**config.mk**
```make
export PLATFORM = ihp-sg13g2
export DESIGN_NAME = charlieplex_sequencer_flat
export DESIGN_NICKNAME = d
export VERILOG_FILES = /design/src/rtl/charlieplex_seq_pkg.sv /design/src/rtl/iWishbone.sv /design/src/rtl/charlieplex_seq_tick.sv /design/src/rtl/charlieplex_sequencer.sv /design/src/flat_wrapper.sv
export SDC_FILE = /design/constraint.sdc
export NUM_CORES = 1
export LEC_CHECK = 0
export BUFFER_PORTS_ARGS = -buffer_cell sg13g2_buf_2
export CELL_PAD_IN_SITES_DETAIL_PLACEMENT = 1
export CELL_PAD_IN_SITES_GLOBAL_PLACEMENT = 1
export CORE_MARGIN = 24
export CORE_UTILIZATION = 48
export CTS_BUF_LIST = sg13g2_buf_8
export DETAILED_ROUTE_END_ITERATION = 12
export GPL_TIMING_DRIVEN = 0
export PLACE_DENSITY = 0.81
export SETUP_SLACK_MARGIN = 0.2
export SYNTH_ARGS = -nofsm -noshare
export SYNTH_HDL_FRONTEND = slang
export SYNTH_SLANG_ARGS = --single-unit
```
**constraint.sdc**
```tcl
create_clock -name wb_clk -period 1.4 [get_ports wb_clk]
set_input_delay 0.07 -clock wb_clk [delete_from_list [all_inputs] [get_ports wb_clk]]
set_output_delay 0.07 -clock wb_clk [all_outputs]
set_load 0.005 [all_outputs]
```
**src/rtl/charlieplex_seq_pkg.sv**
```systemverilog
// Shared register map, control-bit positions, FSM encoding and display geometry
// for the charlieplex frame sequencer.
package charlieplex_seq_pkg;

  localparam logic [5:0] ADR_CTRL   = 6'h20;
  localparam logic [5:0] ADR_PERIOD = 6'h21;
  localparam logic [5:0] ADR_STATUS = 6'h22;

  localparam int CTRL_EN   = 0;
  localparam int CTRL_LOOP = 1;
  localparam int CTRL_LAST = 2;

  localparam int N_FRAMES = 4;
  localparam int N_ROWS   = 5;

  typedef enum logic [1:0] {S_IDLE, S_LOAD, S_WAIT} state_t;

  function automatic logic row_valid(input logic [2:0] r);
    return r < 3'(N_ROWS);
  endfunction

endpackage

```
**src/rtl/iWishbone.sv**
```systemverilog
// Minimal single-beat bus: mPeri is the responding side, mCtrl the issuing side.
// The responder acks one cycle after stb; the issuer holds stb until ack.
interface iWishbone;
  logic       clk;
  logic       rst;
  logic       stb;
  logic       we;
  logic [5:0] adr;
  logic [7:0] dat_c;
  logic [7:0] dat_p;
  logic       ack;

  modport mPeri (input clk, rst, stb, we, adr, dat_c, output dat_p, ack);
  modport mCtrl (input ack, output stb, we, adr, dat_c);
endinterface

```
**src/rtl/charlieplex_seq_tick.sv**
```systemverilog
// Restartable divider: tick pulses on the DIV-th cycle after restart drops, then every DIV cycles.
// Held at zero while restart is high, so a new wait always starts a full period.
module charlieplex_seq_tick #(
  parameter int DIV = 2
) (
  input  logic clk,
  input  logic rst,
  input  logic restart,
  output logic tick
);
  localparam int W = (DIV > 2) ? $clog2(DIV) : 1;

  logic [W-1:0] cnt;

  assign tick = !restart && (cnt == W'(DIV - 1));

  always_ff @(posedge clk) begin
    if (rst || restart || tick) cnt <= '0;
    else                        cnt <= cnt + W'(1);
  end
endmodule

```
**src/rtl/charlieplex_sequencer.sv**
```systemverilog
// Plays up to four 5-row frames to a charlieplex display, PERIOD ticks per frame; CPU port acks next cycle.
// Row writes stall on cp.ack. irq_o pulses at sequence end only with CHARLIEPLEX_SEQUENCER_IRQ_EN.
module charlieplex_sequencer
  import charlieplex_seq_pkg::*;
#(
  parameter int nClkHz  = 12000000,
  parameter int nTickHz = 100
) (
  iWishbone.mPeri wb,
  iWishbone.mCtrl cp,
  output logic    irq_o
);
  logic       clk, rst;
  state_t     state;
  logic       en, loop, done, stop, cp_stb, ack_q;
  logic [1:0] last, frame, nf;
  logic [2:0] row;
  logic [7:0] period, ticks_left, cp_dat, rdata, dat_p_q;
  logic [6:0] mem [N_FRAMES][N_ROWS];
  logic       wr, ctrl_wr, stop_wr, tick, wait_end, fin;

  assign clk      = wb.clk;
  assign rst      = wb.rst;
  assign wr       = wb.stb && wb.we;
  assign ctrl_wr  = wr && (wb.adr == ADR_CTRL);
  assign stop_wr  = ctrl_wr && !wb.dat_c[CTRL_EN];
  assign wait_end = (state == S_WAIT) && tick && (ticks_left == 8'd1);
  assign fin      = wait_end && !stop_wr && !(frame < last) && !loop;
  assign nf       = (frame < last) ? frame + 2'd1 : 2'd0;

  charlieplex_seq_tick #(.DIV(nClkHz / nTickHz)) u_tick (
    .clk     (clk),
    .rst     (rst),
    .restart (state != S_WAIT),
    .tick    (tick)
  );

  always_ff @(posedge clk) begin
    if (wr && !wb.adr[5] && row_valid(wb.adr[2:0]))
      mem[wb.adr[4:3]][wb.adr[2:0]] <= wb.dat_c[6:0];
  end

  always_comb begin
    rdata = 8'h00;
    if (!wb.adr[5]) begin
      if (row_valid(wb.adr[2:0])) rdata = {1'b0, mem[wb.adr[4:3]][wb.adr[2:0]]};
    end else begin
      case (wb.adr)
        ADR_CTRL:   rdata = {4'b0, last, loop, en};
        ADR_PERIOD: rdata = period;
        ADR_STATUS: rdata = {4'b0, frame, done, state != S_IDLE};
        default:    rdata = 8'h00;
      endcase
    end
  end

  always_ff @(posedge clk) begin
    if (rst) begin
      ack_q   <= 1'b0;
      dat_p_q <= 8'h00;
    end else begin
      ack_q <= wb.stb;
      if (wb.stb) dat_p_q <= rdata;
    end
  end

  always_ff @(posedge clk) begin
    if (rst) begin
      state      <= S_IDLE;
      en         <= 1'b0;
      loop       <= 1'b0;
      last       <= 2'd0;
      period     <= 8'd1;
      done       <= 1'b0;
      stop       <= 1'b0;
      frame      <= 2'd0;
      row        <= 3'd0;
      cp_stb     <= 1'b0;
      cp_dat     <= 8'h00;
      ticks_left <= 8'd1;
    end else begin
      // LOOP/LAST always follow CTRL writes; EN only starts from IDLE.
      if (ctrl_wr) begin
        loop <= wb.dat_c[CTRL_LOOP];
        last <= wb.dat_c[CTRL_LAST +: 2];
        if (!wb.dat_c[CTRL_EN]) en <= 1'b0;
      end
      if (wr && wb.adr == ADR_PERIOD) period <= wb.dat_c;

      case (state)
        S_IDLE: begin
          if (ctrl_wr && wb.dat_c[CTRL_EN]) begin
            en     <= 1'b1;
            done   <= 1'b0;
            stop   <= 1'b0;
            frame  <= 2'd0;
            row    <= 3'd0;
            cp_stb <= 1'b1;
            cp_dat <= {1'b0, mem[0][0]};
            state  <= S_LOAD;
          end
        end
        S_LOAD: begin
          if (stop_wr) stop <= 1'b1;
          if (!cp_stb) begin
            cp_stb <= 1'b1;
            cp_dat <= {1'b0, mem[frame][row]};
          end else if (cp.ack) begin
            cp_stb <= 1'b0;
            if (row == 3'(N_ROWS - 1)) begin
              row <= 3'd0;
              if (stop || stop_wr) begin
                state <= S_IDLE;
              end else begin
                state      <= S_WAIT;
                ticks_left <= (period == 8'd0) ? 8'd1 : period;
              end
            end else begin
              row <= row + 3'd1;
            end
          end
        end
        S_WAIT: begin
          if (stop_wr) begin
            state <= S_IDLE;
          end else if (fin) begin
            en    <= 1'b0;
            done  <= 1'b1;
            state <= S_IDLE;
          end else if (wait_end) begin
            frame  <= nf;
            cp_stb <= 1'b1;
            cp_dat <= {1'b0, mem[nf][0]};
            state  <= S_LOAD;
          end else if (tick) begin
            ticks_left <= ticks_left - 8'd1;
          end
        end
        default: state <= S_IDLE;
      endcase
    end
  end

  assign wb.ack   = ack_q;
  assign wb.dat_p = dat_p_q;
  assign cp.stb   = cp_stb;
  assign cp.we    = cp_stb;
  assign cp.adr   = {3'b000, row};
  assign cp.dat_c = cp_dat;

`ifdef CHARLIEPLEX_SEQUENCER_IRQ_EN
  logic irq_q;
  always_ff @(posedge clk) begin
    if (rst) irq_q <= 1'b0;
    else     irq_q <= fin;
  end
  assign irq_o = irq_q;
`else
  assign irq_o = 1'b0;
`endif
endmodule

```
**src/flat_wrapper.sv**
```systemverilog
// flat-port wrapper written by rule: the top's interface ports become plain ports
module charlieplex_sequencer_flat import charlieplex_seq_pkg::*;
#(
  parameter int nClkHz  = 12000000,
  parameter int nTickHz = 100
)
  (irq_o, wb_clk, wb_rst, wb_stb, wb_we, wb_adr, wb_dat_c, wb_dat_p, wb_ack, cp_ack, cp_stb, cp_we, cp_adr, cp_dat_c);
  iWishbone wb_i ();
  iWishbone cp_i ();
  output logic irq_o;
  input wire logic [$bits(wb_i.clk)-1:0] wb_clk;
  input wire logic [$bits(wb_i.rst)-1:0] wb_rst;
  input wire logic [$bits(wb_i.stb)-1:0] wb_stb;
  input wire logic [$bits(wb_i.we)-1:0] wb_we;
  input wire logic [$bits(wb_i.adr)-1:0] wb_adr;
  input wire logic [$bits(wb_i.dat_c)-1:0] wb_dat_c;
  output wire logic [$bits(wb_i.dat_p)-1:0] wb_dat_p;
  output wire logic [$bits(wb_i.ack)-1:0] wb_ack;
  input wire logic [$bits(cp_i.ack)-1:0] cp_ack;
  output wire logic [$bits(cp_i.stb)-1:0] cp_stb;
  output wire logic [$bits(cp_i.we)-1:0] cp_we;
  output wire logic [$bits(cp_i.adr)-1:0] cp_adr;
  output wire logic [$bits(cp_i.dat_c)-1:0] cp_dat_c;
  assign wb_i.clk = wb_clk;
  assign wb_i.rst = wb_rst;
  assign wb_i.stb = wb_stb;
  assign wb_i.we = wb_we;
  assign wb_i.adr = wb_adr;
  assign wb_i.dat_c = wb_dat_c;
  assign wb_dat_p = wb_i.dat_p;
  assign wb_ack = wb_i.ack;
  assign cp_i.ack = cp_ack;
  assign cp_stb = cp_i.stb;
  assign cp_we = cp_i.we;
  assign cp_adr = cp_i.adr;
  assign cp_dat_c = cp_i.dat_c;
  charlieplex_sequencer #(.nClkHz(nClkHz), .nTickHz(nTickHz)) u_core (.wb(wb_i), .cp(cp_i), .irq_o(irq_o));
endmodule
```
**ihp-sg13g2_excerpts/config.mk**
```make
# From ihp-sg13g2/config.mk (excerpt)
# A value set with ?= is a default, which the design's own settings replace.
export DONT_USE_CELLS += \
sg13g2_lgcp_1 \
sg13g2_sighold \
sg13g2_slgcp_1 \
sg13g2_dfrbp_2
export IO_PLACER_V ?= Metal2
export IO_PLACER_H ?= Metal3
export CORE_MARGIN ?= 17.5
export PLACE_DENSITY ?= 0.65
export MIN_ROUTING_LAYER    ?= Metal2
export MAX_ROUTING_LAYER    ?= Metal5
```
**ihp-sg13g2_excerpts/tech.lef**
```lef
# From ihp-sg13g2/lef/sg13g2_tech.lef (excerpt)
LAYER Metal2
  TYPE ROUTING ;
  DIRECTION VERTICAL ;
  PITCH 0.48 ;
  WIDTH 0.20 ;
END Metal2
LAYER Metal3
  TYPE ROUTING ;
  DIRECTION HORIZONTAL ;
  PITCH 0.42 ;
  WIDTH 0.20 ;
END Metal3
LAYER Metal4
  TYPE ROUTING ;
  DIRECTION VERTICAL ;
  PITCH 0.48 ;
  WIDTH 0.20 ;
END Metal4
LAYER Metal5
  TYPE ROUTING ;
  DIRECTION HORIZONTAL ;
  PITCH 0.42 ;
  WIDTH 0.20 ;
END Metal5
# From ihp-sg13g2/lef/sg13g2_stdcell.lef (excerpt)
SITE CoreSite
  CLASS CORE ;
  SIZE 0.48 BY 3.78 ;
END CoreSite
```
**ihp-sg13g2_excerpts/setRC.tcl**
```tcl
# From ihp-sg13g2/setRC.tcl (excerpt)
# kohm/um and pF/um, for estimates until the routed wires are extracted.
set_layer_rc -layer Metal2 -resistance 2.53519E-03 -capacitance 1.69121E-04
set_layer_rc -layer Metal3 -resistance 1.54329E-03 -capacitance 1.82832E-04
set_layer_rc -layer Metal4 -resistance 6.31424E-04 -capacitance 1.66454E-04
set_layer_rc -layer Metal5 -resistance 6.84051E-04 -capacitance 8.57431E-05
set_wire_rc -signal -resistance 2.07259E-03 -capacitance 1.73072E-04
set_wire_rc -clock -resistance 2.48603E-03 -capacitance 1.44812E-04
```
**ihp-sg13g2_excerpts/cells.lib**
```liberty
/* Parts of the Liberty data used for synthesis and timing (excerpt, values as in the source). It
   holds, for a selection of cell families, the type with the most total area after synthesis (run
   1). It also covers part of the worst setup path after synthesis (run 1). Delay tables are given
   for some arcs of that path. Where several tables fit an arc's edges, the slowest sets its delay;
   tables that set no delay on this path are left out. The other tables are samples, cut to their
   first index points. Everything else is left out. */
/* ihp-sg13g2/lib/sg13g2_stdcell_typ_1p20V_25C.lib */
library (sg13g2_stdcell_typ_1p20V_25C) {
  delay_model : table_lookup;
  capacitive_load_unit (1,pf);
  leakage_power_unit : "1pW";
  time_unit : "1ns";
  voltage_unit : "1V";
  nom_temperature : 25;
  nom_voltage : 1.2;
  operating_conditions (sg13g2_stdcell_typ_1p20V_25C) {
    process : 1;
    temperature : 25;
    voltage : 1.2;
  }
  power_lut_template (POWER_7x7ds1) {
    variable_1 : input_transition_time;
    variable_2 : total_output_net_capacitance;
  }
  lu_table_template (TIMING_DELAY_7x7ds1) {
    variable_1 : input_net_transition;
    variable_2 : total_output_net_capacitance;
  }
  power_lut_template (passive_POWER_7x1ds1) {
    variable_1 : input_transition_time;
  }
  cell (sg13g2_a221oi_1) {
    area : 14.5152;
    pin (Y) {
      direction : "output";
      function : "!((A1*A2)+(B1*B2)+C1)";
      max_capacitance : 0.3;
      timing () {
        related_pin : "A2";
        timing_sense : negative_unate;
        timing_type : combinational;
        when : "(A1 * B1 * !B2 * !C1)";
        cell_rise (TIMING_DELAY_7x7ds1) {
          index_1 ("0.0186, 0.0966, 0.174, 0.3294, 0.6408, 1.263, 2.5074");
          index_2 ("0.001, 0.0234, 0.039, 0.0648, 0.108, 0.18, 0.3");
          values ( \
            "0.118621, 0.318279, 0.455509, 0.682144, 1.06126, 1.69295, 2.74547", \
            "0.148888, 0.349803, 0.48724, 0.714417, 1.09371, 1.72585, 2.77782", \
            "0.16945, 0.373222, 0.510878, 0.738071, 1.11769, 1.74922, 2.80309", \
            "0.200227, 0.415539, 0.554807, 0.782205, 1.16219, 1.79458, 2.84683", \
            "0.241427, 0.486626, 0.633852, 0.867223, 1.24912, 1.88153, 2.93511", \
            "0.2868, 0.592015, 0.759565, 1.01333, 1.41199, 2.05194, 3.10514", \
            "0.339234, 0.742133, 0.949066, 1.24206, 1.68704, 2.36914, 3.44898" \
          );
        }
      }
    }
    pin (A1) {
      direction : "input";
      capacitance : 0.00296655;
    }
    pin (A2) {
      direction : "input";
      capacitance : 0.00300247;
    }
    pin (B1) {
      direction : "input";
      capacitance : 0.00292453;
    }
    pin (B2) {
      direction : "input";
      capacitance : 0.00302059;
    }
    pin (C1) {
      direction : "input";
      capacitance : 0.0028559;
    }
  }
  cell (sg13g2_buf_1) {
    area : 7.2576;
    cell_leakage_power : 110.317;
    pin (X) {
      direction : "output";
      function : "A";
      max_capacitance : 0.3;
    }
    pin (A) {
      direction : "input";
      capacitance : 0.00226339;
    }
  }
  cell (sg13g2_buf_4) {
    area : 14.5152;
    pin (X) {
      direction : "output";
      function : "A";
      max_capacitance : 1.2;
      timing () {
        related_pin : "A";
        timing_sense : positive_unate;
        timing_type : combinational;
        cell_fall (TIMING_DELAY_7x7ds1) {
          index_1 ("0.0186, 0.0966, 0.174, 0.3294, 0.6408, 1.263, 2.5074");
          index_2 ("0.001, 0.0936, 0.156, 0.2592, 0.432, 0.72, 1.2");
          values ( \
            "0.0624446, 0.126646, 0.162059, 0.219971, 0.3164, 0.47678, 0.744084", \
            "0.0998451, 0.165055, 0.200625, 0.258456, 0.354944, 0.515315, 0.782426", \
            "0.124525, 0.191821, 0.227359, 0.285247, 0.381483, 0.541902, 0.809068", \
            "0.159644, 0.231784, 0.267445, 0.325087, 0.421314, 0.581694, 0.848629", \
            "0.206049, 0.287523, 0.324136, 0.381138, 0.476863, 0.636349, 0.903047", \
            "0.260422, 0.356317, 0.393672, 0.451581, 0.546171, 0.704788, 0.970741", \
            "0.316414, 0.433542, 0.476436, 0.536923, 0.632485, 0.792146, 1.05667" \
          );
        }
      }
    }
    pin (A) {
      direction : "input";
      capacitance : 0.00370215;
    }
  }
  cell (sg13g2_dfrbpq_1) {
    area : 48.9888;
    cell_leakage_power : 510.516;
    pin (Q) {
      direction : "output";
      function : "IQ";
      max_capacitance : 0.3;
    }
    pin (CLK) {
      direction : "input";
      capacitance : 0.00276968;
      internal_power () {
        rise_power (passive_POWER_7x1ds1) {
          index_1 ("0.0186, 0.0966, 0.174");
          values ( \
            "0.0110468, 0.0106605, 0.0106869" \
          );
        }
      }
    }
    pin (D) {
      direction : "input";
      capacitance : 0.00141962;
    }
    pin (RESET_B) {
      direction : "input";
      capacitance : 0.00508666;
    }
    ff (IQ,IQN) {
      clear : "RESET_B'";
      clocked_on : "CLK";
      next_state : "D";
    }
  }
  cell (sg13g2_mux4_1) {
    area : 38.1024;
    cell_leakage_power : 464.975;
    pin (X) {
      direction : "output";
      function : "(A0*(!S0*!S1))+(A1*(S0*!S1))+(A2*(!S0*S1))+(A3*(S0*S1))";
      max_capacitance : 0.3;
      internal_power () {
        related_pin : "S1";
        rise_power (POWER_7x7ds1) {
          index_1 ("0.0186, 0.0966, 0.174");
          index_2 ("0.001, 0.0234");
          values ( \
            "0.00743647, 0.00773567", \
            "0.00772987, 0.00809227", \
            "0.00800182, 0.00827592" \
          );
        }
      }
    }
    pin (A0) {
      direction : "input";
      capacitance : 0.0027824;
    }
    pin (A1) {
      direction : "input";
      capacitance : 0.00275974;
    }
    pin (A2) {
      direction : "input";
      capacitance : 0.00278105;
    }
    pin (A3) {
      direction : "input";
      capacitance : 0.00284281;
    }
    pin (S0) {
      direction : "input";
      capacitance : 0.00824878;
    }
    pin (S1) {
      direction : "input";
      capacitance : 0.00501805;
    }
  }
  cell (sg13g2_nand2_1) {
    area : 7.2576;
    cell_leakage_power : 81.2456;
    pin (Y) {
      direction : "output";
      function : "!(A*B)";
      max_capacitance : 0.3;
    }
    pin (A) {
      direction : "input";
      capacitance : 0.00288593;
    }
    pin (B) {
      direction : "input";
      capacitance : 0.00297812;
    }
  }
}
```
# Yosys cells after proc, flatten, opt, wreduce, memory -nomap -nowiden
# Memory sizes are Yosys's and may differ from the RTL's. A register that Yosys moved wholly into a read port is not among the register bits.
# Index checks and enable logic that the tools add are counted.
[op_classes] eq_ne=23 n_addsub=4 magnitude_cmp=5 n_mux=70 reduce_logical=38 bitwise=2
[ops] cell="2-to-1 mux 8 bit" count=15
[ops] cell="case mux 8 bit (3 select lines)" count=2
[ops] cell="binary-select mux 7 bit (select 3 bit)" count=2
[ops] cell="2-to-1 mux 7 bit" count=6
[ops] cell="2-to-1 mux 35 bit" count=1
[ops] cell="2-to-1 mux 2 bit" count=15
[ops] cell="demux 7 bit (select 3 bit)" count=1
[ops] cell="equality test 6 bit (second input constant)" count=3
[ops] cell="adder 17 x 1 -> 17 bit (second input constant)" count=1
[ops] cell="equality test 17 bit (second input constant)" count=1
[ops] cell="2-to-1 mux 1 bit" count=16
[ops] cell="case mux 8 bit (2 select lines)" count=1
[ops] cell="AND reduction 5 bit" count=3
[ops] cell="logical AND 1 bit" count=14
[ops] cell="!= test 2 x 1 -> 1 bit (second input constant)" count=7
[ops] cell="!= test 2 bit (second input constant)" count=7
[ops] cell="2-to-1 mux 3 bit" count=4
[ops] cell="AND reduction 9 bit" count=1
[ops] cell="equality test 8 x 1 -> 1 bit (second input constant)" count=1
[ops] cell=">= comparator 4 bit (second input constant)" count=2
[ops] cell="zero test 8 bit" count=1
[ops] cell="inverter 3 -> 4 bit" count=2
[ops] cell="AND reduction 4 bit" count=2
[ops] cell="nonzero test 2 bit" count=4
[ops] cell="other kinds (21)" count=30
[totals] out_inout_bits=26 ramBits=140 elab_cells=158 regBits=64 input_bits=19 memories=1
[mem_list] name="u_core.mem" depth=4 width=35 read_ports=4 rd_ports_with_merged_regs=1 write_ports=1 line="charlieplex_sequencer.sv:19" rtl="logic [6:0] mem [N_FRAMES][N_ROWS];"

# Logic depth before layout (Yosys ltp)
# Gate-level depths: netlist (run 1).
[logic_depth] ltp_word=13 ltp_mapped=11

# By module
# A second synthesis (run 1) with hierarchy kept.
[hier_totals] hier_cells=1072 area_unflattened_um2=21618.0
[modules_own_cells] mod="charlieplex_sequencer" seq_area_each_um2=9209.9 instances=1 cells_per_inst=980 area_each_um2=19983.2
[modules_own_cells] mod="charlieplex_seq_tick" seq_area_each_um2=832.8 instances=1 cells_per_inst=92 area_each_um2=1634.8

# Least setup slack after synthesis (run 1)
# OpenSTA, ideal clock, no wires.
[synth_path] kind="register to register" startpoint="register u_core.u_tick.cnt[0]" endpoint="register u_core.ticks_left[0]" path_stages_with_launch=10 arrival_ns=1.323 path_buffers=3 required_time_ns=1.281 setup_slack_ns=-0.042 cell_sequence="dfrbpq_1 > nand4_1 > buf_4 > nor4_2 > nand3b_1 > a221oi_1 > buf_4 > buf_4 > nand3_1 > a21o_1"
[synth_between] elab_chain_len=9
[synth_lines] item="start, declared" line="charlieplex_seq_tick.sv:13" rtl="logic [W-1:0] cnt;"
[synth_lines] item="start signal, assigned" line="charlieplex_seq_tick.sv:19" rtl="else cnt <= cnt + W'(1);"
[synth_lines] item="equality test 17 bit (*)" line="charlieplex_seq_tick.sv:15" rtl="assign tick = !restart && (cnt == W'(DIV - 1));"
[synth_lines] item="logical AND 1 bit (*)" line="charlieplex_seq_tick.sv:15"
[synth_lines] item="logical AND 1 bit (2 in series)" line="charlieplex_sequencer.sv:27" rtl="assign wait_end = (state == S_WAIT) && tick && (ticks_left == 8'd1);"
[synth_lines] item="logical AND 1 bit (3 in series)" line="charlieplex_sequencer.sv:28" rtl="assign fin = wait_end && !stop_wr && !(frame < last) && !loop;"
[synth_lines] item="!= test 2 bit (no source line)"
[synth_lines] item="AND reduction 9 bit (no source line) (*)"
[synth_lines] item="end signal, assigned" line="charlieplex_sequencer.sv:116" rtl="ticks_left <= (period == 8'd0) ? 8'd1 : period;"
[synth_lines] item="end signal, assigned" line="charlieplex_sequencer.sv:136" rtl="ticks_left <= ticks_left - 8'd1;"
[synth_lines] item="end, declared" line="charlieplex_sequencer.sv:18" rtl="logic [7:0] period, ticks_left, cp_dat, rdata, dat_p_q;"
# Every way passes the cells marked *; elsewhere a longest branch is shown, timed or not.
# A chain may end at the register's enable or synchronous reset.

# Worst setup path after layout (run 1)
[layout_path] startpoint="register u_core.frame[1]" endpoint="register u_core.cp_dat[5], in the netlist u_core.cp.dat_c[5]"
[layout_between] elab_chain_len=7
[layout_lines] item="start, declared" line="charlieplex_sequencer.sv:16" rtl="logic [1:0] last, frame, nf;"
[layout_lines] item="start signal, assigned" line="charlieplex_sequencer.sv:131" rtl="frame <= nf;"
[layout_lines] item="adder 2 x 1 -> 2 bit / less-than comparator 2 bit (equally long branches)" line="charlieplex_sequencer.sv:29, charlieplex_sequencer.sv:28"
[layout_lines] item="2-to-1 mux 2 bit" line="charlieplex_sequencer.sv:29" rtl="assign nf = (frame < last) ? frame + 2'd1 : 2'd0;"
[layout_lines] item="memory (4 x 35 bit)"
[layout_lines] item="2-to-1 mux 8 bit" line="charlieplex_sequencer.sv:130" rtl="end else if (wait_end) begin"
[layout_lines] item="2-to-1 mux 8 bit" line="charlieplex_sequencer.sv:126" rtl="end else if (fin) begin"
[layout_lines] item="2-to-1 mux 8 bit" line="charlieplex_sequencer.sv:124" rtl="if (stop_wr) begin"
[layout_lines] item="case mux 8 bit (3 select lines)" line="charlieplex_sequencer.sv:90" rtl="case (state)"
[layout_lines] item="end signal, assigned" line="charlieplex_sequencer.sv:99" rtl="cp_dat <= {1'b0, mem[0][0]};"
[layout_lines] item="end signal, assigned" line="charlieplex_sequencer.sv:107" rtl="cp_dat <= {1'b0, mem[frame][row]};"
[layout_lines] item="end signal, assigned" line="charlieplex_sequencer.sv:133" rtl="cp_dat <= {1'b0, mem[nf][0]};"
[layout_lines] item="end, declared" line="charlieplex_sequencer.sv:18"
# Several ways; a longest one is shown, not always the timed one. The select of a mux whose other input is x is not followed.

# The excerpt's cells in the synthesized netlist (run 1)
[synth_cells_by_type] cell="dfrbpq_1" count=205 area_um2=10042.7
[synth_cells_by_type] cell="mux4_1" count=76 area_um2=2895.8
[synth_cells_by_type] cell="buf_1" count=86 area_um2=624.2
[synth_cells_by_type] cell="nand2_1" count=73 area_um2=529.8
[synth_cells_by_type] cell="a221oi_1" count=18 area_um2=261.3
[synth_cells_by_type] cell="buf_4" count=8 area_um2=116.1
[synth_cells_by_type] cell="types not in the excerpt (31)" count=525 area_um2=6343.9
[synth_cells_by_type] cell="total" count=991 area_um2=20813.8

# Slew, load and delay along the worst setup path after synthesis (run 1)
# OpenSTA, ideal clock, no wires.
[synth_path_start] kind="register to register" launch_clock_arrival_ns=0.0000
[synth_arcs] cell="dfrbpq_1" pins="CLK to Q" edges="rise to rise" in_slew_ns=0.0000 fanout=5 load_cap_pF=0.0174 cell_delay_ns=0.1951
[synth_arcs] cell="nand4_1" pins="B to Y" edges="rise to fall" in_slew_ns=0.0802 fanout=1 load_cap_pF=0.0036 cell_delay_ns=0.1124
[synth_arcs] cell="buf_4" pins="A to X" edges="fall to fall" in_slew_ns=0.0841 fanout=6 load_cap_pF=0.0228 cell_delay_ns=0.1092
[synth_arcs] cell="nor4_2" pins="A to Y" edges="fall to rise" in_slew_ns=0.0343 fanout=4 load_cap_pF=0.0119 cell_delay_ns=0.1815
[synth_arcs] cell="nand3b_1" pins="C to Y" edges="rise to fall" in_slew_ns=0.1666 fanout=1 load_cap_pF=0.0030 cell_delay_ns=0.1134
[synth_arcs] cell="a221oi_1" pins="A2 to Y" edges="fall to rise" in_slew_ns=0.0685 fanout=1 load_cap_pF=0.0039 cell_delay_ns=0.1636
[synth_arcs] cell="buf_4" pins="A to X" edges="rise to rise" in_slew_ns=0.1190 fanout=7 load_cap_pF=0.0254 cell_delay_ns=0.1416
[synth_arcs] cell="buf_4" pins="A to X" edges="rise to rise" in_slew_ns=0.0462 fanout=10 load_cap_pF=0.0305 cell_delay_ns=0.1098
[synth_arcs] cell="nand3_1" pins="B to Y" edges="rise to fall" in_slew_ns=0.0481 fanout=1 load_cap_pF=0.0028 cell_delay_ns=0.0740
[synth_arcs] cell="a21o_1" pins="A2 to X" edges="fall to fall" in_slew_ns=0.0691 fanout=1 load_cap_pF=0.0014 cell_delay_ns=0.1220
[synth_path_end] arrival_ns=1.3228 required_time_ns=1.2809 setup_slack_ns=-0.0419

==> results_dict.tcl, run 1 <==
set metrics [dict create \
    result_of_the_run "finished, violations left" \
    violations "negative setup slack" \
    yosysTopAreaCellShare_pct 48.25 \
    layout.cells.non_filler 1384 \
    report.final.hold_viol_count 0 \
    cp_slowest_cell "sg13g2_dfrbpq_1" \
    final.setup.tns_ns -5.399 \
    synthToLayoutAreaGrowth_pct 23.95 \
    n_antenna_cell 0 \
    cellPowerDensity_nw_per_um2 499.7 \
    nets 1402 \
    total_core_area_um2 42420 \
    timing_worst_slew_pin_value_ns 0.3799 \
    vert_die_dim_um 256.2 \
    regToRegSetupSlack_ns -0.34 \
    wl_per_cell_um 39.01 \
    cp_cell_sequence "buf_1, buf_2, inv_1, o21ai_1, a21oi_1, buf_2, a21o_1, a22oi_1, nand4_1, nor2b_1" \
    wirelength_um 54000 \
    drt_first_pass_iters 5 \
    finalWeightedCongestion 0.5069 \
    critical_path_class "reg2reg" \
    fp.dieArea_um2 65660 \
    min_path_cells 3 \
    crit_path_max_fanout 8 \
    final_antenna_net_count 0 \
    synth.yosys.seq_area_share_pct 48.25 \
    via_per_inst 6.603 \
    nWellTaps 0 \
    required_ns 1.56 \
    worst_clock_skew_ns 0.01081 \
    worst_setup_path_startpoint "u_core.frame[1]" \
    globalRouteTotalUtil_pct 10.47 \
    number_of_vias_after_detailed_routing 9138 \
    setup_repair_after_global_routing_missed_its_margin "true" \
    layout_commonest_cell "sg13g2_tiehi" \
    clock_pin_slew_on_the_worst_setup_and_hold_paths_ns 0.03 \
    cell_area_after_synthesis_um2 20810 \
    ys_ff_latch 205 \
    crit_path_start_kind "register" \
    ctsLongestPathBuffers 3 \
    layout.area.seq_um2 10060 \
    place.port_buffers 31 \
    whs_endpoint "u_core.wb.dat_p[1]" \
    count_of_pins_over_their_slew_limit 0 \
    reg2reg_to "u_core.cp.dat_c[5]" \
    fp-row-count 54 \
    io-pin-count 45 \
    final_layout_size_suffix_gt1_share_pct 18.14 \
    root_buffer "sg13g2_buf_8" \
    path_common_cell "sg13g2_buf_2" \
    power.static_leakage_nw 1076 \
    fanout_violations 0 \
    final_period_utilization_pct 124.5 \
    antenna_violations_before_repair 0 \
    maxSlewHeadroom_pct 84.85 \
    worst_r2r_startpoint "u_core.frame[1]" \
    cts-htree-levels 2 \
    dpl_wire_length_um 39300 \
    hold_path_class "in2reg" \
    ys_dominant_reg_cell "sg13g2_dfrbpq_1" \
    floorplan.initialDensity_pct 49.06 \
    worstHoldStart "wb_stb" \
    minimum_period_implied_by_the_final_worst_setup_slack_ns 1.744 \
    critical_path_arrival_ns 1.91 \
    first_global_vias 9243 \
    critical_path.n_buffers_inverters 4 \
    tritoncts_clock_tree "done" \
    syn-instance-count 991 \
    r2r.worst_path.cells 10 \
    syn_area_per_cell_um2 21.00 \
    total_global_routing_overflow 0 \
    final_core_util_pct 60.82 \
    vdd.ir_drop.worst_mv 5.986 \
    die_width_um 256.2 \
    timing.critical_path.slowest_cell_delay_ns 0.22 \
    synth.area.top_cells "sg13g2_dfrbpq_1 (48%), sg13g2_mux4_1 (14%), sg13g2_mux2_1 (14%)" \
    cap_violations 0 \
    wire_length_of_the_first_global_routing_pass_um 76410 \
    drt_iter0_drc 632 \
    setup-violations-final 23 \
    synth.yosys.warnings 1 \
    maximum_number_of_pins_on_one_net_before_global_route_repair 9 \
    drc 0 \
    yosysUniqueCellTypes 37 \
    crit_end_element "register" \
    worstSkewPairLatency_ns 0.28 \
    layout_setup_ws_ns -0.3435 \
    clock_sinks 205 \
    family_with_the_most_delay_on_the_worst_path "buffers and inverters" \
    clock.fmax_ghz 0.5736 \
    dp_cells 1287 \
    cts_inserted_buffers 31 \
    layout_common_cells "sg13g2_tiehi (205), sg13g2_dfrbpq_1 (196), sg13g2_mux2_1 (156), sg13g2_buf_1 (110), sg13g2_mux4_1 (76)" \
    fill_cells 2510 \
    synth_largest_area_cell "sg13g2_dfrbpq_1" \
    multi_input_area_um2 9981 \
]
[kinds of logic after synthesis]
group	synth area share, %
muxes	27.77
xor gates and xnor gates	1.186
other	0.06974
AOI/OAI and AO/OA	7.030
DFF	48.25
buffers and inverters	5.021
and+or+nand+nor	10.67
[how the worst max path moves through the flow]
| stage | slack [ns] | cells after the start | end |
|---|---|---|---|
| 6_report | -0.34 | 10 | u_core.cp.dat_c[5] |
| 2_1_floorplan | 0.05 | 11 | u_core.cp.dat_c[2] |
| 3_3_place_gp | -0.43 | 6 | u_core.cp.dat_c[1] |
| 5_1_grt | -0.45 | 10 | u_core.frame[1] |
| 4_1_cts | -0.29 | 12 | u_core.ticks_left[4] |
| 3_5_place_dp | -0.88 | 10 | u_core.wb.dat_p[3] |
[sequential cells by signal (all words and copies together) (netlist names), named ones only]
register / count
u_core.mem: 140
u_core.cp.dat_c: 7
u_core.ticks_left: 8
u_core.en: 1
u_core.row: 3
u_core.stop: 1
u_core.period: 8
u_core.wb.ack: 1
u_core.done: 1
u_core.frame: 2
u_core.cp.stb: 1
u_core.loop: 1
u_core.u_tick.cnt: 17
u_core.state: 2
u_core.last: 2
u_core.wb.dat_p: 8
[routing by layer]
metal	routed length (µm)	track usage, %	vias up
Metal5	48	0	-
Metal4	2680	0.6166	3
Metal3	22760	15.86	301
Metal2	28510	26.61	4404
Metal1	-	-	4430
[cell usage after synthesis, types with 14 or more instances]
cell / number
sg13g2_dfrbpq_1: 205
sg13g2_mux2_1: 159
sg13g2_buf_1: 86
sg13g2_mux4_1: 76
sg13g2_nand2_1: 73
sg13g2_nor2_1: 71
sg13g2_a21oi_1: 48
sg13g2_o21ai_1: 48
sg13g2_a22oi_1: 27
sg13g2_nor3_1: 22
sg13g2_inv_1: 21
sg13g2_a221oi_1: 18
sg13g2_nand2b_1: 15
sg13g2_nor2b_1: 14
[tightest hold or removal path, stage by stage]
cell and delay, ns:
sg13g2_buf_8 0.06, sg13g2_buf_1 0.09, sg13g2_a21oi_1 0.07
[final cells by class]
| type | count | area share (%) |
|---|---|---|
| Sequential cell | 205 | 38.99 |
| Multi-Input combinational cell | 655 | 38.68 |
| Tie cell | 210 | 5.907 |
| Buffer | 107 | 4.937 |
| Clock buffer | 34 | 3.108 |
| Timing Repair Buffer | 151 | 7.897 |
| Inverter | 22 | 0.4782 |
[metrics by stage]
step           worst slack [ns]  power (mW)  hold WS [ns]  area, µm²
2_1_floorplan           0.05209       9.229        0.1758      22400
3_3_place_gp            -0.4344       9.506        0.2476      22680
3_5_place_dp            -0.8803       9.570        0.2571      23090
4_1_cts                 -0.2864       12.84       0.02101      25200
5_1_grt                 -0.4494       13.20       0.03490      25800
6_report                -0.3435       12.89       0.04353      25800
[power breakdown]
| group | switching [mW] | internal, mW |
|---|---|---|
| combinational | 0.507 | 0.534 |
| clock | 1.52 | 1.79 |
| sequential | 0.184 | 8.36 |
| total | 2.21 | 10.7 |
[what timing repair did]
action                                 4_1_cts  5_1_grt
endpoints found under the hold margin        3        0
gates cloned                                 0        0
resized for setup                          163       63
setup endpoints to repair                  196      155
hold buffers                                 3        0
pin swaps                                   37       47
setup buffers                               44       16
No activity file was read; power rests on OpenSTA's default activity.
==> inputs of run 2 (changes only) <==
--- a/config.mk
+++ b/config.mk
@@ -13,7 +13,7 @@
 export CTS_BUF_LIST = sg13g2_buf_8
 export DETAILED_ROUTE_END_ITERATION = 12
 export GPL_TIMING_DRIVEN = 0
-export PLACE_DENSITY = 0.81
+export PLACE_DENSITY_LB_ADDON = 0.1
 export SETUP_SLACK_MARGIN = 0.2
 export SYNTH_ARGS = -nofsm -noshare
 export SYNTH_HDL_FRONTEND = slang
==> run 2 against run 1 <==
The run still ends with negative setup slack unresolved; register-to-register slack worse by 0.15 ns; via count is 1.4% lower; die area stayed put.
==> results_dict.tcl, run 2 (synthesized netlist as in run 1, its figures left out) <==
set metrics [dict create \
    result_of_the_run "finished, violations left" \
    setup_repair_after_global_routing_missed_its_margin "true" \
    final_antenna_net_count 0 \
    cap_violations 0 \
    wl_metal4_um 2848 \
    minimum_period_implied_by_the_final_worst_setup_slack_ns 1.897 \
    finalWeightedCongestion 0.5021 \
    maximum_number_of_pins_on_one_net_before_global_route_repair 9 \
    power_mw 12.88 \
    largest_register_ff_count 140 \
    first_global_vias 9445 \
    crit_path_max_fanout 4 \
    count_of_pins_over_their_slew_limit 0 \
    cp_cell_sequence "buf_8, nand2b_1, nor4_2, buf_2, nand3_1, buf_1, a221oi_1, buf_1, nand2_2, buf_1, mux2_2, a21oi_2" \
    hold_path_class "in2reg" \
    final_core_util_pct 60.17 \
    detailroute.wirelength.metal3_um 24070 \
    critical_path_class "reg2reg" \
    timing_worst_slew_pin_value_ns 0.3533 \
    layout_commonest_cell "sg13g2_tiehi" \
    crit_end_element "register" \
    root_buffer "sg13g2_buf_8" \
    report.final.hold_viol_count 0 \
    crit_path_start_kind "register" \
    vdd.ir_drop.worst_mv 3.819 \
    power.static_leakage_nw 1090 \
    nWellTaps 0 \
    final_layout_size_suffix_gt1_share_pct 16.45 \
    worst_clock_skew_ns 0.01603 \
    via_per_inst 6.473 \
    wl_metal2_um 26420 \
    fp.dieArea_um2 65660 \
    critical_path_arrival_ns 2.04 \
    layout_common_cells "sg13g2_tiehi (205), sg13g2_dfrbpq_1 (199), sg13g2_mux2_1 (156), sg13g2_buf_1 (130), sg13g2_mux4_1 (76)" \
    dpl_wire_length_um 40220 \
    family_with_the_most_delay_on_the_worst_path "buffers and inverters" \
    number_of_vias_after_detailed_routing 9011 \
    io-pin-count 45 \
    fanout_violations 0 \
    synthToLayoutAreaGrowth_pct 22.64 \
    drt_first_pass_iters 4 \
    drc 0 \
    place.port_buffers 31 \
    nets 1410 \
    path_common_cell "sg13g2_buf_1" \
    globalRouteTotalUtil_pct 10.54 \
    cp_slowest_cell "sg13g2_a221oi_1" \
    wl_per_cell_um 38.33 \
    die_width_um 256.2 \
    required_ns 1.55 \
    multi_input_area_um2 9941 \
    wirelength_um 53350 \
    critical_path.n_buffers_inverters 5 \
    maxSlewHeadroom_pct 85.91 \
    drt_iter0_drc 597 \
    wire_length_of_the_first_global_routing_pass_um 76720 \
    fp-row-count 54 \
    n_antenna_cell 0 \
    ctsLongestPathBuffers 3 \
    fill_cells 2534 \
    tritoncts_clock_tree "done" \
    setup-violations-final 22 \
    final.setup.tns_ns -6.562 \
    violations "negative setup slack" \
    total_core_area_um2 42420 \
    vert_die_dim_um 256.2 \
    timing.critical_path.slowest_cell_delay_ns 0.21 \
    clock_pin_slew_on_the_worst_setup_and_hold_paths_ns 0.04 \
    worstSkewPairLatency_ns 0.28 \
    layout_setup_ws_ns -0.4965 \
    layout.area.seq_um2 10050 \
    total_global_routing_overflow 0 \
    antenna_violations_before_repair 0 \
    cellPowerDensity_nw_per_um2 504.7 \
    clock.fmax_ghz 0.5273 \
    cts_inserted_buffers 31 \
    final_period_utilization_pct 135.5 \
    cts-htree-levels 2 \
    floorplan.initialDensity_pct 49.06 \
    clock_sinks 205 \
]
==> run 2: changes by cell type in the layout (fill, tap and decap cells not counted), sizes merged <==
cell	previous run	this run
buf	289	295
dlygate4sd3	3	5
==> run 2: where the power goes <==
part	total [mW]	switching (mW)	internal, mW
Clock	3.31	1.52	1.79
Sequential	8.54	0.184	8.36
Combinational	1.03	0.498	0.530
==> run 2: what timing repair did <==
action	CTS	global route
setup buffers	52	14
pin swaps	32	34
hold buffers	5	0
endpoints found under the setup margin	185	143
gates resized for setup	148	46
endpoints found under the hold margin	5	0
==> run 2: cell type report <==
type	instances	share of cell area, %
Sequential cell	205	39.38
Multi-Input combinational cell	655	38.94
Timing Repair Buffer	159	7.421
Tie cell	210	5.971
Buffer	107	4.649
Clock buffer	34	3.142
Inverter	22	0.4904
==> run 2: metrics by stage <==
| step | instance area [µm²] | setup slack (ns) | hold WS (ns) | cells |
|---|---|---|---|---|
| 6_report | 25530 | -0.4965 | 0.05987 | 1392 |
| 3_5_place_dp | 23090 | -0.8662 | 0.2620 | 1287 |
| 4_1_cts | 25120 | -0.2503 | 0.03111 | 1378 |
| 2_1_floorplan | 22400 | 0.05209 | 0.1758 | 1199 |
| 3_3_place_gp | 22680 | -0.5033 | 0.2497 | 1230 |
| 5_1_grt | 25530 | -0.5940 | 0.03921 | 1392 |
==> run 2: final timing paths <==
check	slack (ns)	cells after the start	end	from
worst min-delay path	0.06	3	u_core.period[1]	wb_dat_c[1]
worst max register to register	-0.50	12	register	u_core.state[0]
worst max-delay path	-0.50	12	register	u_core.state[0]
worst min register to register	0.31	2	u_core.wb.dat_p[7]	u_core.wb.dat_p[7]
==> run 2: worst reg2reg max path: stages (launching register included) <==
cell	delay, ns
sg13g2_dfrbpq_1	0.19
sg13g2_buf_8	0.08
sg13g2_nand2b_1	0.15
sg13g2_nor4_2	0.13
sg13g2_buf_2	0.13
sg13g2_nand3_1	0.17
sg13g2_buf_1	0.12
sg13g2_a221oi_1	0.21
sg13g2_buf_1	0.14
sg13g2_nand2_2	0.08
sg13g2_buf_1	0.10
sg13g2_mux2_2	0.18
sg13g2_a21oi_2	0.09
==> run 2: routing by layer <==
layer   global-route usage (%)  part of all wire [%]
Metal2                   25.33                    50
Metal3                   17.11                    45
Metal4                  0.6365                   5.3
Metal5                       0                 0.011
==> inputs of run 3 (changes only) <==
--- a/config.mk
+++ b/config.mk
@@ -5,6 +5,7 @@
 export SDC_FILE = /design/constraint.sdc
 export NUM_CORES = 1
 export LEC_CHECK = 0
+export ABC_CLOCK_PERIOD_IN_PS = 1400
 export BUFFER_PORTS_ARGS = -buffer_cell sg13g2_buf_2
 export CELL_PAD_IN_SITES_DETAIL_PLACEMENT = 1
 export CELL_PAD_IN_SITES_GLOBAL_PLACEMENT = 1
@@ -13,7 +14,7 @@
 export CTS_BUF_LIST = sg13g2_buf_8
 export DETAILED_ROUTE_END_ITERATION = 12
 export GPL_TIMING_DRIVEN = 0
-export PLACE_DENSITY_LB_ADDON = 0.1
+export PLACE_DENSITY_LB_ADDON = 0.2
 export SETUP_SLACK_MARGIN = 0.2
 export SYNTH_ARGS = -nofsm -noshare
 export SYNTH_HDL_FRONTEND = slang
==> constraint.sdc (replaced) <==
create_clock -name wb_clk -period 1.4 [get_ports wb_clk]
set_input_delay 0.14 -clock wb_clk [delete_from_list [all_inputs] [get_ports wb_clk]]
set_output_delay 0.14 -clock wb_clk [all_outputs]
set_load 0.005 [all_outputs]
==> run 3 against run 2 <==
The run still ends with negative setup slack unresolved; power up 0.12%; cell area about the same; setup slack better by 0.27 ns; sequential share of layout area about the same; die area unchanged; fmax up 16%; first-iteration DRC count up 8.9%; wire length down 1.8%.
==> results_dict.tcl, run 3 (synthesized netlist as in run 1, its figures left out) <==
set metrics [dict create \
    r2r.worst_path.cells 10 \
    layout_common_cells "sg13g2_tiehi (205), sg13g2_dfrbpq_1 (196), sg13g2_mux2_1 (157), sg13g2_buf_1 (103), sg13g2_mux4_1 (76)" \
    final_layout_size_suffix_gt1_share_pct 17.82 \
    globalRouteTotalUtil_pct 10.37 \
    cellPowerDensity_nw_per_um2 504.8 \
    place.port_buffers 31 \
    maxSlewHeadroom_pct 82.28 \
    nets 1387 \
    drt_iter0_drc 650 \
    die_width_um 256.2 \
    root_buffer "sg13g2_buf_8" \
    cap_violations 0 \
    hold_path_class "in2reg" \
    crit_end_element "register" \
    synthToLayoutAreaGrowth_pct 22.76 \
    crit_path_start_kind "register" \
    wire_length_of_the_first_global_routing_pass_um 75560 \
    critical_path_arrival_ns 1.80 \
    final_period_utilization_pct 116.5 \
    crit_path_max_fanout 6 \
    layout.cells.non_filler 1369 \
    maximum_number_of_pins_on_one_net_before_global_route_repair 9 \
    fill_cells 2508 \
    setup_repair_after_global_routing_missed_its_margin "true" \
    floorplan.initialDensity_pct 49.06 \
    drt_first_pass_iters 5 \
    power.static_leakage_nw 1098 \
    violations "negative setup slack" \
    hold_ws_ns 0.03352 \
    count_of_pins_over_their_slew_limit 0 \
    n_antenna_cell 0 \
    dpl_wire_length_um 40210 \
    total_core_area_um2 42420 \
    via_per_inst 6.604 \
    setup-violations-final 21 \
    tritoncts_clock_tree "done" \
    number_of_vias_after_detailed_routing 9041 \
    required_ns 1.57 \
    io-pin-count 45 \
    final_core_util_pct 60.23 \
    dp_cells 1287 \
    report.final.hold_viol_count 0 \
    placement.cell_area_um2 23090 \
    cts_hold_buffers 0 \
    fp-row-count 54 \
    cts-htree-levels 2 \
    wirelength_um 52390 \
    first_global_vias 9280 \
    result_of_the_run "finished, violations left" \
    layout_commonest_cell "sg13g2_tiehi" \
    fanout_violations 0 \
    worst_clock_skew_ns 0.008742 \
    worstSkewPairLatency_ns 0.28 \
    post-route-cell-area_um2 25550 \
    pre_cts_slack_ns -1.008 \
    antenna_violations_before_repair 0 \
    minimum_period_implied_by_the_final_worst_setup_slack_ns 1.631 \
    critical_path_class "reg2reg" \
    total_global_routing_overflow 0 \
    cts_inserted_buffers 31 \
    drc 0 \
    vdd.ir_drop.worst_mv 7.263 \
    clock.fmax_ghz 0.6131 \
    clock_pin_slew_on_the_worst_setup_and_hold_paths_ns 0.03 \
    final_antenna_net_count 0 \
    nWellTaps 0 \
    ctsLongestPathBuffers 3 \
    wl_per_cell_um 38.27 \
    finalWeightedCongestion 0.5099 \
    vert_die_dim_um 256.2 \
    min_path_cells 3 \
    layout_setup_ws_ns -0.2312 \
    timing_worst_slew_pin_value_ns 0.4444 \
    largest_register_ff_count 140 \
    clock_sinks 205 \
    fp.dieArea_um2 65660 \
]
run 3: changes by cell type in the layout (fill, tap and decap cells not counted), moves of 3 or more:
cell | previous run | this run
sg13g2_buf_1 | 130 | 103
sg13g2_buf_8 | 63 | 71
sg13g2_dfrbpq_1 | 199 | 196
sg13g2_dfrbpq_2 | 6 | 9
sg13g2_dlygate4sd3_1 | 5 | 0
run 3: final cells by class:
type | count | area [µm²] | area share [%]
repair buffers | 136 | 1831 | 7.165
plain buffers | 107 | 1248 | 4.885
clock buffers | 34 | 802.0 | 3.139
inverters | 22 | 125.2 | 0.4900
flip-flops and latches | 205 | 10060 | 39.37
multi-input cells | 655 | 9963 | 38.99
tie cells | 210 | 1524 | 5.965
run 3: worst max-delay path: stages (launching register included):
cell and delay (ns):
sg13g2_dfrbpq_2 0.19, sg13g2_nand4_1 0.12, sg13g2_buf_4 0.11, sg13g2_nor4_2 0.20, sg13g2_buf_1 0.12, sg13g2_nand3b_1 0.09
sg13g2_a221oi_1 0.19, sg13g2_buf_4 0.15, sg13g2_buf_8 0.08, sg13g2_mux2_1 0.15, sg13g2_a21o_1 0.11
run 3: path summary, 6_finish.rpt:
kind	end	from	slack, ns
worst min register to register	u_core.wb.dat_p[7]	u_core.wb.dat_p[7]	0.31
worst min-delay path	u_core.period[7]	wb_dat_c[7]	0.03
worst max-delay path	u_core.ticks_left[0]	u_core.u_tick.cnt[2]	-0.23
worst max register to register	u_core.ticks_left[0]	u_core.u_tick.cnt[2]	-0.23
run 3: repair_timing:
| item | in CTS | in global routing |
|---|---|---|
| pin swaps | 32 | 23 |
| gates resized for setup | 161 | 66 |
| endpoints found under the setup margin | 192 | 124 |
| setup buffers | 34 | 14 |
run 3: power breakdown:
part / internal (mW) / switching [mW] / total (mW)
clock network: 1.79 / 1.52 / 3.31
logic: 0.540 / 0.501 / 1.04
registers: 8.36 / 0.188 / 8.54
total: 10.7 / 2.21 / 12.9
run 3: through the flow:
step / setup TNS [ns] / total power [mW]
floorplan: -0.01214 / 9.231
global placement: -32.71 / 9.517
CTS: -3.264 / 12.86
detailed placement: -123.86 / 9.578
global route: -6.217 / 13.23
finish: -3.799 / 12.90
run 3: per-layer routing:
| metal | GRT usage [%] | wire length (µm) | vias up | share of wire [%] |
|---|---|---|---|---|
| Metal5 | 0 | 11 | - | 0.021 |
| Metal4 | 0.6166 | 2379 | 4 | 4.5 |
| Metal3 | 16.40 | 23280 | 274 | 44 |
| Metal2 | 25.47 | 26720 | 4355 | 51 |
| Metal1 | - | - | 4408 | - |
